===== src/rtl/crc_frame_tx_pkg.sv =====
// ============================================================================
// crc_frame_tx_pkg : shared framer state encoding and CRC-8 constants
// Revision: 1.0
// ============================================================================
`default_nettype none

package crc_frame_tx_pkg;

   typedef enum logic [1:0] {
      ST_IDLE    = 2'd0,
      ST_PAYLOAD = 2'd1,
      ST_DROP    = 2'd2,
      ST_CRC     = 2'd3
   } state_e;

   localparam logic [7:0] SOF_DEFAULT = 8'hA5;
   // Must match the receive-side checker so both ends agree on the CRC.
   localparam logic [7:0] CRC_POLY    = 8'h07;
   localparam logic [7:0] CRC_INIT    = 8'hFF;

endpackage

`default_nettype wire


===== src/rtl/crc_frame_tx_if.sv =====
// ============================================================================
// crc_frame_tx_if : payload stream, serializer stream and CRC engine bundle
// Revision: 1.0
// ============================================================================
`default_nettype none

interface crc_frame_tx_if;
   logic       valid;
   logic       ready;
   logic [7:0] data;
   logic       last;
   logic       tx_valid;
   logic       tx_ready;
   logic [7:0] tx_data;
   logic       crc_init;
   logic       crc_calc;
   logic [7:0] crc_data;
   logic [7:0] crc;

   modport slave (
      input  valid, data, last, tx_ready, crc,
      output ready, tx_valid, tx_data, crc_init, crc_calc, crc_data
   );

   modport master (
      output valid, data, last, tx_ready, crc,
      input  ready, tx_valid, tx_data, crc_init, crc_calc, crc_data
   );
endinterface

`default_nettype wire


===== src/rtl/crc_frame_tx.sv =====
// ============================================================================
// crc_frame_tx : frames payload packets as SOF, payload, CRC-8 byte
// Revision: 1.0
// ============================================================================
`default_nettype none

module crc_frame_tx
   import crc_frame_tx_pkg::*;
#(
   parameter int         MAX_LEN = 16,
   parameter logic [7:0] SOF     = SOF_DEFAULT,
   parameter int         CNT_W   = 16
) (
   input  wire logic             i_clk,
   input  wire logic             i_arst_n,
   crc_frame_tx_if.slave         bus,
   output logic                  o_busy,
   output logic                  o_len_err,
   output logic [CNT_W-1:0]      o_frame_cnt
);

   localparam logic [8:0] LEN_LIMIT = 9'(MAX_LEN);

   state_e             state_q,     state_d;
   logic               tx_valid_q,  tx_valid_d;
   logic [7:0]         tx_data_q,   tx_data_d;
   logic               len_err_q,   len_err_d;
   logic [CNT_W-1:0]   frame_cnt_q, frame_cnt_d;
   logic [7:0]         count_q,     count_d;

   logic               reg_free;
   logic               ready;
   logic               crc_init;
   logic               crc_calc;

   assign reg_free = !tx_valid_q || bus.tx_ready;

   always_comb begin
      state_d     = state_q;
      tx_valid_d  = tx_valid_q && !bus.tx_ready;
      tx_data_d   = tx_data_q;
      len_err_d   = 1'b0;
      frame_cnt_d = frame_cnt_q;
      count_d     = count_q;
      ready       = 1'b0;
      crc_init    = 1'b0;
      crc_calc    = 1'b0;

      case (state_q)
         // The upstream byte only triggers the SOF here; it is consumed in PAYLOAD.
         ST_IDLE: begin
            if (bus.valid && reg_free) begin
               tx_data_d  = SOF;
               tx_valid_d = 1'b1;
               crc_init   = 1'b1;
               state_d    = ST_PAYLOAD;
            end
         end
         ST_PAYLOAD: begin
            ready = reg_free;
            if (bus.valid && reg_free) begin
               tx_data_d  = bus.data;
               tx_valid_d = 1'b1;
               crc_calc   = 1'b1;
               count_d    = count_q + 8'd1;
               if (bus.last) begin
                  state_d = ST_CRC;
               end else if (({1'b0, count_q} + 9'd1) == LEN_LIMIT) begin
                  len_err_d = 1'b1;
                  state_d   = ST_DROP;
               end
            end
         end
         ST_DROP: begin
            ready = 1'b1;
            if (bus.valid && bus.last) begin
               state_d = ST_CRC;
            end
         end
         ST_CRC: begin
            if (reg_free) begin
               tx_data_d   = bus.crc;
               tx_valid_d  = 1'b1;
               frame_cnt_d = frame_cnt_q + 1'b1;
               count_d     = 8'd0;
               state_d     = ST_IDLE;
            end
         end
         default: state_d = ST_IDLE;
      endcase
   end

   always_ff @(posedge i_clk or negedge i_arst_n) begin
      if (!i_arst_n) begin
         state_q     <= ST_IDLE;
         tx_valid_q  <= 1'b0;
         tx_data_q   <= 8'd0;
         len_err_q   <= 1'b0;
         frame_cnt_q <= '0;
         count_q     <= 8'd0;
      end else begin
         state_q     <= state_d;
         tx_valid_q  <= tx_valid_d;
         tx_data_q   <= tx_data_d;
         len_err_q   <= len_err_d;
         frame_cnt_q <= frame_cnt_d;
         count_q     <= count_d;
      end
   end

   assign bus.ready    = ready;
   assign bus.tx_valid = tx_valid_q;
   assign bus.tx_data  = tx_data_q;
   assign bus.crc_init = crc_init;
   assign bus.crc_calc = crc_calc;
   assign bus.crc_data = bus.data;

   assign o_busy      = (state_q != ST_IDLE);
   assign o_len_err   = len_err_q;
   assign o_frame_cnt = frame_cnt_q;

endmodule

`default_nettype wire

===== src/flat_wrapper.sv =====
// flat-port wrapper written by rule: the top's interface ports become plain ports
module crc_frame_tx_flat import crc_frame_tx_pkg::*;
#(
   parameter int         MAX_LEN = 16,
   parameter logic [7:0] SOF     = SOF_DEFAULT,
   parameter int         CNT_W   = 16
)
  (i_clk, i_arst_n, o_busy, o_len_err, o_frame_cnt, bus_valid, bus_data, bus_last, bus_tx_ready, bus_crc, bus_ready, bus_tx_valid, bus_tx_data, bus_crc_init, bus_crc_calc, bus_crc_data);
  crc_frame_tx_if bus_i ();
  input  wire logic i_clk;
  input  wire logic i_arst_n;
  output logic o_busy;
  output logic o_len_err;
  output logic [CNT_W-1:0] o_frame_cnt;
  input wire logic [$bits(bus_i.valid)-1:0] bus_valid;
  input wire logic [$bits(bus_i.data)-1:0] bus_data;
  input wire logic [$bits(bus_i.last)-1:0] bus_last;
  input wire logic [$bits(bus_i.tx_ready)-1:0] bus_tx_ready;
  input wire logic [$bits(bus_i.crc)-1:0] bus_crc;
  output wire logic [$bits(bus_i.ready)-1:0] bus_ready;
  output wire logic [$bits(bus_i.tx_valid)-1:0] bus_tx_valid;
  output wire logic [$bits(bus_i.tx_data)-1:0] bus_tx_data;
  output wire logic [$bits(bus_i.crc_init)-1:0] bus_crc_init;
  output wire logic [$bits(bus_i.crc_calc)-1:0] bus_crc_calc;
  output wire logic [$bits(bus_i.crc_data)-1:0] bus_crc_data;
  assign bus_i.valid = bus_valid;
  assign bus_i.data = bus_data;
  assign bus_i.last = bus_last;
  assign bus_i.tx_ready = bus_tx_ready;
  assign bus_i.crc = bus_crc;
  assign bus_ready = bus_i.ready;
  assign bus_tx_valid = bus_i.tx_valid;
  assign bus_tx_data = bus_i.tx_data;
  assign bus_crc_init = bus_i.crc_init;
  assign bus_crc_calc = bus_i.crc_calc;
  assign bus_crc_data = bus_i.crc_data;
  crc_frame_tx #(.MAX_LEN(MAX_LEN), .SOF(SOF), .CNT_W(CNT_W)) u_core (.i_clk(i_clk), .i_arst_n(i_arst_n), .bus(bus_i), .o_busy(o_busy), .o_len_err(o_len_err), .o_frame_cnt(o_frame_cnt));
endmodule

===== config.mk =====
export PLATFORM = ihp-sg13g2
export DESIGN_NAME = crc_frame_tx_flat
export DESIGN_NICKNAME = d
export VERILOG_FILES = /design/src/rtl/crc_frame_tx_pkg.sv /design/src/rtl/crc_frame_tx_if.sv /design/src/rtl/crc_frame_tx.sv /design/src/flat_wrapper.sv
export SDC_FILE = /design/constraint.sdc
export NUM_CORES = 1
export LEC_CHECK = 0
export BUFFER_PORTS_ARGS = -buffer_cell sg13g2_buf_2
export CORE_MARGIN = 25
export CORE_UTILIZATION = 40
export DETAILED_ROUTE_END_ITERATION = 6
export PLACE_DENSITY = 0.69
export SLEW_MARGIN = 20
export SYNTH_ARGS = -nofsm -noshare
export SYNTH_HDL_FRONTEND = slang
export SYNTH_SLANG_ARGS = --single-unit

===== constraint.sdc =====
create_clock -name i_clk -period 3 [get_ports i_clk]
set_clock_uncertainty 0.05 [all_clocks]
set_input_delay 0.15 -clock i_clk [delete_from_list [all_inputs] [get_ports i_clk]]
set_output_delay 0.15 -clock i_clk [all_outputs]
set_load 0.005 [all_outputs]

==> impl_metrics.env, run 1 <==
export IMPL_placed_cell_area_um2=3880
export IMPL_tap_cell_count=0
export IMPL_stdcell_area_um2=4040
export IMPL_postCtsResizedCells=0
export IMPL_setup_violations=0
export IMPL_cts_sinks=36
export IMPL_yosys_warnings=1
export IMPL_required_ps=2800
export IMPL_grt_start_max_net_pins=9
export IMPL_fmax_ghz=0.682
export IMPL_drt_initial_drc_count=78
export IMPL_synth_top_area_share_pct=51.6
export IMPL_drc_errors=0
export IMPL_wl_metal2_um=3720
export IMPL_crit_arrival_ps=1270
export IMPL_power_density_nw_per_um2=385
export IMPL_grt_overflow_total=0
export IMPL_start_util_pct=41.1
export IMPL_dr_wl_metal3_um=3320
export IMPL_synthTopCellsByArea="dfrbpq_1 52%, xnor2_1 5.5%, nand2_1 4.0%"
export IMPL_route_metal4_wl_um=29
export IMPL_cts_tree="done"
export IMPL_finalSetupTns_ps=0
export IMPL_drv_fanout=0
export IMPL_layout_min_cycle_time_ps=1470
export IMPL_ctsHtreeMaxLevel=3
export IMPL_firstDrtPassIters=4
export IMPL_wl_per_cell_um=26.1
export IMPL_worstSetupEndpointType="primary output"
export IMPL_synth_seq_cells=36
export IMPL_root_buffer="buf_4"
export IMPL_drive_gt1_share_pct=25.1
export IMPL_io_pins=59
export IMPL_antenna_found_initial=0
export IMPL_path_max_fanout=8
export IMPL_hold_buffers=0
export IMPL_status="finished clean"
export IMPL_vias=1580
export IMPL_die_area_um2=20300
export IMPL_synth_commonest_cells="36 x dfrbpq_1, 19 x nand2_1, 14 x buf_1, 14 x o21ai_1, 13 x xnor2_1"
export IMPL_p_leak_nw=284
export IMPL_total_power_mw=1.55
export IMPL_hold_class="in2async"
export IMPL_synth_cells=203
export IMPL_yosysTopAreaCell="dfrbpq_1"
export IMPL_max_cap_viol_count=0
export IMPL_cts_buffers=9
export IMPL_yosys_cell_count_top_type="dfrbpq_1"
export IMPL_die_x_um=142
export IMPL_gp_congestion=0.551
export IMPL_ys_types=26
export IMPL_syn_area_um2=3420
export IMPL_syn_to_final_growth_pct=18.2
export IMPL_grt_use_total_pct=4.96
export IMPL_dp_hpwl_um=5640
export IMPL_final_util_pct=48.5
export IMPL_path_clk_slew_ps=40
export IMPL_synth_main_ff_cell="dfrbpq_1"
export IMPL_postCtsSetupBuffers=0
export IMPL_clock_path_buffers=2
export IMPL_peakVddDrop_mv=1.64
export IMPL_grt_pass1_wl_um=10700
export IMPL_row_count=24
export IMPL_vias_per_cell=5.83
export IMPL_numPortBuffers=58
export IMPL_relSlewSlack_pct=89.0
export IMPL_cp_start_kind="flip-flop"
export IMPL_post_route_period_util_pct=48.9
export IMPL_insertedDiodeCount=0
export IMPL_rsz0062_at_grt="false"
export IMPL_clk_latency_ps=230
export IMPL_crit_type="reg2out"
export IMPL_hold_viol_final=0
export IMPL_grt_pass1_vias=1654
export IMPL_synthesis_nets=224
export IMPL_syn_avg_cell_area_um2=16.8
export IMPL_holdWs_ps=86.0
export IMPL_drv_slew=0
export IMPL_yosysSeqAreaShare_pct=51.6
export IMPL_tightest_slew_ps=276
export IMPL_ant_nets=0
export IMPL_wl_um=7080
export IMPL_num_nets_final=290
export IMPL_die_h_um=142
export IMPL_core_area_um2=8320
==> metal layers <==
metal | share of wire, % | track usage (%)
Metal2 | 53 | 11.9
Metal3 | 47 | 8.34
Metal4 | 0.41 | 0
Metal5 | 0.13 | 0
==> cells in the final DEF, fill, tap and decap left out <==
cell type / instances
mux2_1: 3
or2_1: 1
nand4_1: 7
a21o_1: 10
nor2b_1: 8
nor4_1: 7
nor3_1: 8
nand2_1: 19
nor4_2: 1
nand3_1: 10
inv_1: 14
buf_2: 58
or4_1: 1
and3_1: 1
nor2_1: 6
or3_1: 2
xnor2_1: 13
o21ai_1: 14
a21oi_1: 12
xor2_1: 3
dfrbpq_1: 36
and4_1: 2
buf_4: 9
and2_1: 3
nand2b_1: 8
buf_1: 15
==> metrics by stage <==
step / setup WS, ps / instances
after floorplan: 1930 / 203
after global placement: 1690 / 258
after detailed placement: 1620 / 258
after CTS: 1520 / 271
after global routing: 1380 / 271
final: 1530 / 271
==> critical path, cell delays in order (launching register included) <==
cell,delay [ps]
dfrbpq_1,220
buf_1,180
inv_1,180
nor2_1,210
nand2_1,120
inv_1,60
buf_2,80
==> power by group <==
part	internal, mW	switching [mW]	total, mW
Sequential	0.832	0.0731	0.906
Clock	0.114	0.109	0.223
Combinational	0.197	0.228	0.425
==> flip-flops by register name (all words and copies together) (netlist names) <==
| register | cells |
|---|---|
| u_core.o_frame_cnt | 16 |
| u_core.bus.tx_data | 8 |
| u_core.count_q | 8 |
| u_core.state_q | 2 |
| u_core.bus.tx_valid | 1 |
| u_core.o_len_err | 1 |
==> worst paths after layout <==
path	from	end	slack (ps)	depth (start not counted)
worst max-delay path	u_core.state_q[0]$_DFFE_PN0P_	bus_crc_calc	1530	6
worst min-delay path	i_arst_n	u_core.count_q[6]$_DFFE_PN0P_	90	1
worst max register to register	u_core.state_q[0]$_DFFE_PN0P_	u_core.o_frame_cnt[8]$_DFFE_PN0P_	1630	6
worst min register to register	u_core.o_frame_cnt[15]$_DFFE_PN0P_	u_core.o_frame_cnt[15]$_DFFE_PN0P_	230	1
max in group asynchronous	i_arst_n	u_core.bus.tx_data[5]$_DFFE_PN0P_	2140	4
min in group i_clk	bus_last	u_core.o_len_err$_DFF_PN0_	90	3
==> cell families after synthesis <==
| kind of cell | synth area share [%] |
|---|---|
| AOI/OAI and AO/OA | 10.6 |
| and+or+nand+nor | 22.9 |
| buffers and inverters | 6.48 |
| muxes | 1.59 |
| xor gates and xnor gates | 6.80 |
| DFF | 51.6 |
==> cell type report <==
| type | instances | area, um2 |
|---|---|---|
| multi-input cells | 139 | 1430 |
| fillers | 510 | 4280 |
| inverters | 10 | 54.4 |
| clock buffers | 9 | 131 |
| flip-flops and latches | 36 | 1760 |
| repair buffers | 73 | 635 |
| clock inverters | 4 | 21.8 |
Power figures use the tool's default switching activity.
==> run 2: changes to the inputs <==
- clock period: 3 -> 1.48 ns (I/O delays scaled with it)
==> run 2 against run 1 <==
Cell area rose by 0.40%; hold slack worse by 72 ps; core utilization up 0.20 points; sequential share of layout area fell by 0.18 points; die area did not move; power rose by 100%; flip-flop and latch count stayed put; global-route usage hardly changed; via count increased by 1.4%; combinational power is 100% higher; sequential power grew 100%.
==> impl_metrics.env, run 2 (synthesis results as in run 1) <==
export IMPL_vias_per_cell=5.87
export IMPL_numPortBuffers=58
export IMPL_ant_nets=0
export IMPL_num_nets_final=292
export IMPL_die_h_um=142
export IMPL_postCtsResizedCells=0
export IMPL_stdcell_area_um2=4050
export IMPL_io_pins=59
export IMPL_nFillCells=512
export IMPL_die_x_um=142
export IMPL_status="finished clean"
export IMPL_layout_min_cycle_time_ps=1300
export IMPL_hold_class="in2reg"
export IMPL_hold_buffers=0
export IMPL_fmax_ghz=0.766
export IMPL_wl_per_cell_um=25.8
export IMPL_grt_start_max_net_pins=9
export IMPL_hold_viol_final=0
export IMPL_cpPeakStageDelay_ps=250
export IMPL_relSlewSlack_pct=89.2
export IMPL_power_switching_mw=0.836
export IMPL_insertedDiodeCount=0
export IMPL_grt_use_total_pct=4.92
export IMPL_route_metal4_wl_um=98
export IMPL_root_buffer="buf_4"
export IMPL_postCtsSetupBuffers=0
export IMPL_tightest_slew_ps=270
export IMPL_die_area_um2=20300
export IMPL_dp_hpwl_um=5640
export IMPL_finalSetupTns_ps=0
export IMPL_path_clk_slew_ps=40
export IMPL_vias=1602
export IMPL_p_clk_share_pct=14.6
export IMPL_grt_pass1_vias=1615
export IMPL_crit_type="reg2out"
export IMPL_clock_path_buffers=2
export IMPL_seq_area_um2=1760
export IMPL_wl_um=7050
export IMPL_drt_initial_drc_count=77
export IMPL_row_count=24
export IMPL_power_frac_seq_pct=58.0
export IMPL_gp_congestion=0.553
export IMPL_drv_slew=0
export IMPL_syn_to_final_growth_pct=18.6
export IMPL_drc_errors=0
export IMPL_drive_gt1_share_pct=25.3
export IMPL_mostFrequentLayoutCells="59 x buf_2, 36 x dfrbpq_1, 19 x nand2_1, 16 x buf_1"
export IMPL_start_util_pct=41.1
export IMPL_rsz0062_at_grt="false"
export IMPL_cp_start_kind="flip-flop"
export IMPL_core_area_um2=8320
export IMPL_grt_overflow_total=0
export IMPL_largest_reg_flops=16
export IMPL_crit_slowest_cell="dfrbpq_1"
export IMPL_post_route_period_util_pct=88.2
export IMPL_power_density_nw_per_um2=780
export IMPL_p_sw_share_pct=26.4
export IMPL_required_ps=1360
export IMPL_setup_violations=0
export IMPL_crit_chain="buf_2, inv_1, buf_1, buf_1, a21o_1, buf_2"
export IMPL_layout_commonest_cell="buf_2"
export IMPL_wl_metal2_um=3480
export IMPL_cts_tree="done"
export IMPL_top_layer="Metal4"
export IMPL_path_max_fanout=7
export IMPL_cts_sinks=36
export IMPL_antenna_found_initial=0
export IMPL_tap_cell_count=0
export IMPL_clk_latency_ps=230
export IMPL_worstSetupEndpointType="primary output"
export IMPL_peakVddDrop_mv=5.96
export IMPL_pwr_share_comb_pct=27.4
export IMPL_cts_buffers=9
export IMPL_firstDrtPassIters=4
export IMPL_grt_pass1_wl_um=10700
export IMPL_placed_cell_area_um2=3900
export IMPL_dr_wl_metal3_um=3480
export IMPL_crit_arrival_ps=1180
export IMPL_drv_fanout=0
export IMPL_ctsHtreeMaxLevel=3
export IMPL_p_leak_nw=282
export IMPL_max_cap_viol_count=0
export IMPL_multiInputGateArea_um2=1430
export IMPL_internal_power_mw=2.33
==> run 2: cell count changes in the layout (fill, tap and decap cells not counted), sizes merged <==
| cell | delta |
|---|---|
| buf | +2 |
==> run 2: metal layers <==
layer / global-route usage [%] / up-vias
Metal1: - / 857
Metal2: 11.7 / 731
Metal3: 8.29 / 14
Metal4: 0.0932 / 0
Metal5: 0 / -
==> run 2: path summary, 6_finish.rpt <==
| path | start | slack [ps] | to | cells after the start |
|---|---|---|---|---|
| worst max-delay path | u_core.state_q[0]$_DFFE_PN0P_ | 180 | bus_ready | 6 |
| worst min-delay path | bus_last | 10 | u_core.o_len_err$_DFF_PN0_ | 3 |
| worst max register to register | u_core.state_q[0]$_DFFE_PN0P_ | 220 | u_core.o_frame_cnt[8]$_DFFE_PN0P_ | 5 |
| worst min register to register | u_core.o_frame_cnt[15]$_DFFE_PN0P_ | 230 | u_core.o_frame_cnt[15]$_DFFE_PN0P_ | 1 |
| max in group asynchronous | i_arst_n | 940 | u_core.o_frame_cnt[6]$_DFFE_PN0P_ | 3 |
| min in group asynchronous | i_arst_n | 30 | u_core.o_frame_cnt[0]$_DFFE_PN0P_ | 1 |
==> run 2: worst max-delay path, delay by kind of cell (launching register included) <==
family | cells | cell delay [ps]
buffers and inverters | 5 | 570
flip-flops | 1 | 250
AO/OA/AOI/OAI | 1 | 130
==> run 2: final cells by class <==
| class | instances | share of cell area, % |
|---|---|---|
| Clock buffer | 9 | 3.22 |
| Clock inverter | 4 | 0.537 |
| Inverter | 10 | 1.34 |
| Multi-Input combinational cell | 139 | 35.3 |
| Sequential cell | 36 | 43.5 |
| Timing Repair Buffer | 75 | 16.1 |
==> run 2: metrics by stage <==
| stage | power, mW | setup WS (ps) | std cells | util [%] | hold slack, ps |
|---|---|---|---|---|---|
| after global routing | 3.36 | 62.5 | 273 | 48.7 | 9.95 |
| final | 3.16 | 175 | 273 | 48.7 | 13.7 |
| after CTS | 3.19 | 99.3 | 273 | 48.7 | 7.46 |
| after floorplan | 2.38 | 414 | 203 | - | 121 |
| after global placement | 2.72 | 259 | 260 | 46.9 | 221 |
| after detailed placement | 2.73 | 263 | 260 | 46.9 | 222 |
==> run 2: power groups by stage <==
stage	combinational [mW]	clock, mW	sequential (mW)
4_1_cts	0.880	0.474	1.84
5_1_grt	0.979	0.518	1.87
2_1_floorplan	0.569	0	1.82
3_3_place_gp	0.875	0	1.84
3_5_place_dp	0.872	0	1.85
6_report	0.866	0.462	1.83
==> run 3: changes to the inputs <==
- ABC_AREA: default -> 1
- PLACE_DENSITY: 0.69 -> 0.7
==> run 3 against run 2 <==
Sequential power about the same; via count down 9.9%; synthesized area down 7.5%; cell area down 3.1%; non-clock buffer count up 4; power about the same; combinational power down 0.9%; core utilization up 2.4 points; die area down 4.9%; largest power group unchanged.
==> impl_metrics.env, run 3 <==
export IMPL_synth_cells=201
export IMPL_multiInputGateArea_um2=1150
export IMPL_drv_slew=0
export IMPL_seq_area_um2=1760
export IMPL_route_metal4_wl_um=50
export IMPL_drive_gt1_share_pct=27.6
export IMPL_hold_class="in2reg"
export IMPL_mostFrequentLayoutCells="58 x buf_2, 36 x inv_1, 36 x dfrbpq_1, 26 x nand2_1, 21 x nor2_1"
export IMPL_cp_start_kind="flip-flop"
export IMPL_vias_per_cell=5.10
export IMPL_layout_min_cycle_time_ps=1420
export IMPL_io_pins=59
export IMPL_cts_tree="done"
export IMPL_tightest_slew_ps=229
export IMPL_post_route_period_util_pct=95.9
export IMPL_layout_commonest_cell="buf_2"
export IMPL_clk_latency_ps=230
export IMPL_yosysTopAreaCell="dfrbpq_1"
export IMPL_synth_main_ff_cell="dfrbpq_1"
export IMPL_syn_area_um2=3160
export IMPL_ctsHtreeMaxLevel=3
export IMPL_cts_buffers=9
export IMPL_wl_um=6490
export IMPL_grt_pass1_wl_um=9780
export IMPL_grt_pass1_vias=1500
export IMPL_hold_viol_final=0
export IMPL_synth_commonest_cells="36 x dfrbpq_1, 32 x inv_1, 29 x nand2_1, 23 x nor2_1"
export IMPL_cts_sinks=36
export IMPL_nFillCells=463
export IMPL_placed_cell_area_um2=3710
export IMPL_drc_errors=0
export IMPL_core_area_um2=7680
export IMPL_grt_use_total_pct=4.68
export IMPL_worstSetupEndpointType="flip-flop"
export IMPL_vias=1443
export IMPL_antenna_found_initial=0
export IMPL_syn_avg_cell_area_um2=15.7
export IMPL_start_util_pct=41.1
export IMPL_fmax_ghz=0.705
export IMPL_crit_arrival_ps=1480
export IMPL_crit_type="reg2reg"
export IMPL_drt_initial_drc_count=60
export IMPL_grt_start_max_net_pins=9
export IMPL_ys_types=19
export IMPL_required_ps=1540
export IMPL_firstDrtPassIters=4
export IMPL_finalSetupTns_ps=0
export IMPL_status="finished clean"
export IMPL_peakVddDrop_mv=4.18
export IMPL_setup_violations=0
export IMPL_dr_wl_metal3_um=2920
export IMPL_insertedDiodeCount=0
export IMPL_p_leak_nw=251
export IMPL_clock_path_buffers=2
export IMPL_setup_slack_ps=61.0
export IMPL_grt_overflow_total=0
export IMPL_max_cap_viol_count=0
export IMPL_yosysSeqAreaShare_pct=55.8
export IMPL_die_area_um2=19300
export IMPL_synth_top_area_share_pct=55.8
export IMPL_root_buffer="buf_4"
export IMPL_ant_nets=0
export IMPL_path_clk_slew_ps=40
export IMPL_numPortBuffers=58
export IMPL_relSlewSlack_pct=90.9
export IMPL_dp_hpwl_um=5280
export IMPL_power_density_nw_per_um2=805
export IMPL_yosys_cell_count_top_type="dfrbpq_1"
export IMPL_row_count=23
export IMPL_path_max_fanout=4
export IMPL_wl_per_cell_um=22.9
export IMPL_yosys_warnings=1
export IMPL_die_h_um=139
export IMPL_drv_fanout=0
export IMPL_preCtsSetupSlack_ps=27.8
export IMPL_wl_metal2_um=3520
export IMPL_die_x_um=139
export IMPL_stdcell_area_um2=3930
export IMPL_synthTopCellsByArea="dfrbpq_1 56%, nand2_1 6.7%, inv_1 5.5%"
export IMPL_largest_reg_flops=16
export IMPL_gp_congestion=0.506
export IMPL_syn_to_final_growth_pct=24.4
export IMPL_synth_seq_cells=36
export IMPL_synthesis_nets=222
export IMPL_tap_cell_count=0
export IMPL_num_nets_final=302
## run 3: cell types whose count changed after synthesis, moves of 6 or more
cell      before  now
inv_1         10   32
nor2_1         6   23
a21o_1        10    0
nand2_1       19   29
nand2b_1       8    0
nor3_1         8    2
nor4_1         7    1
## run 3: where the power goes
part           total [mW]  internal (mW)  switching (mW)
Sequential           1.85           1.73           0.119
Clock               0.456          0.231           0.226
Combinational       0.858          0.362           0.496
Total                3.16           2.32           0.841
## run 3: cells by family after synthesis
family | count (synthesis) | synth area share [%]
flip-flops | 36 | 55.8
XOR/XNOR | 11 | 5.05
AND/OR/NAND/NOR | 77 | 20.4
AO/OA/AOI/OAI | 35 | 10.3
buffers and inverters | 42 | 8.33
## run 3: stage by stage
step                util (%)  instances  total power [mW]  hold slack [ps]
finish                  51.2        283              3.16             15.7
global route            51.2        283              3.39             12.2
floorplan                  -        201              2.35             84.7
global placement        48.3        265              2.71              178
detailed placement      48.3        265              2.73              178
CTS                     50.5        279              3.20             6.43
## run 3: worst max-delay path, stage by stage (launching register included)
cell	delay [ps]
dfrbpq_1	220
nand2_2	90
nor3_2	110
nand4_1	150
nor3_2	130
nand4_1	180
nor3_2	200
buf_1	120
nor2_1	50
## run 3: worst paths after layout
kind                                                    startpoint                            endpoint  slack [ps]  cells after the start
min in group asynchronous                                 i_arst_n          u_core.o_len_err$_DFF_PN0_          30                      1
worst max-delay path             u_core.o_frame_cnt[0]$_DFFE_PN0P_  u_core.o_frame_cnt[12]$_DFFE_PN0P_          60                      8
worst min-delay path                                    bus_crc[4]   u_core.bus.tx_data[4]$_DFFE_PN0P_          20                      3
worst max register to register   u_core.o_frame_cnt[0]$_DFFE_PN0P_  u_core.o_frame_cnt[12]$_DFFE_PN0P_          60                      8
worst min register to register  u_core.o_frame_cnt[15]$_DFFE_PN0P_  u_core.o_frame_cnt[15]$_DFFE_PN0P_         240                      1
max in group asynchronous                                 i_arst_n   u_core.bus.tx_data[5]$_DFFE_PN0P_        1050                      2
## run 3: final cells by class
type                       instances  area share (%)
clock inverter                     4           0.554
clock buffer                       9            3.33
multi-input combinational        123            29.3
timing repair buffer              79            17.5
sequential                        36            44.9
inverter                          32            4.43
## run 3: what timing repair did
item                                    4_1_cts  5_1_grt
setup buffers                                 0        4
endpoints found under the hold margin         1        0
endpoints found under the setup margin        0        7
hold buffers                                  1        0
resized for setup                             0        5
## run 3: per-layer routing
metal,vias to the layer above,part of all wire (%),global-route usage [%]
Metal1,832,-,-
Metal2,599,54,11.6
Metal3,12,45,7.53
Metal4,0,0.77,0
Metal5,-,0,0
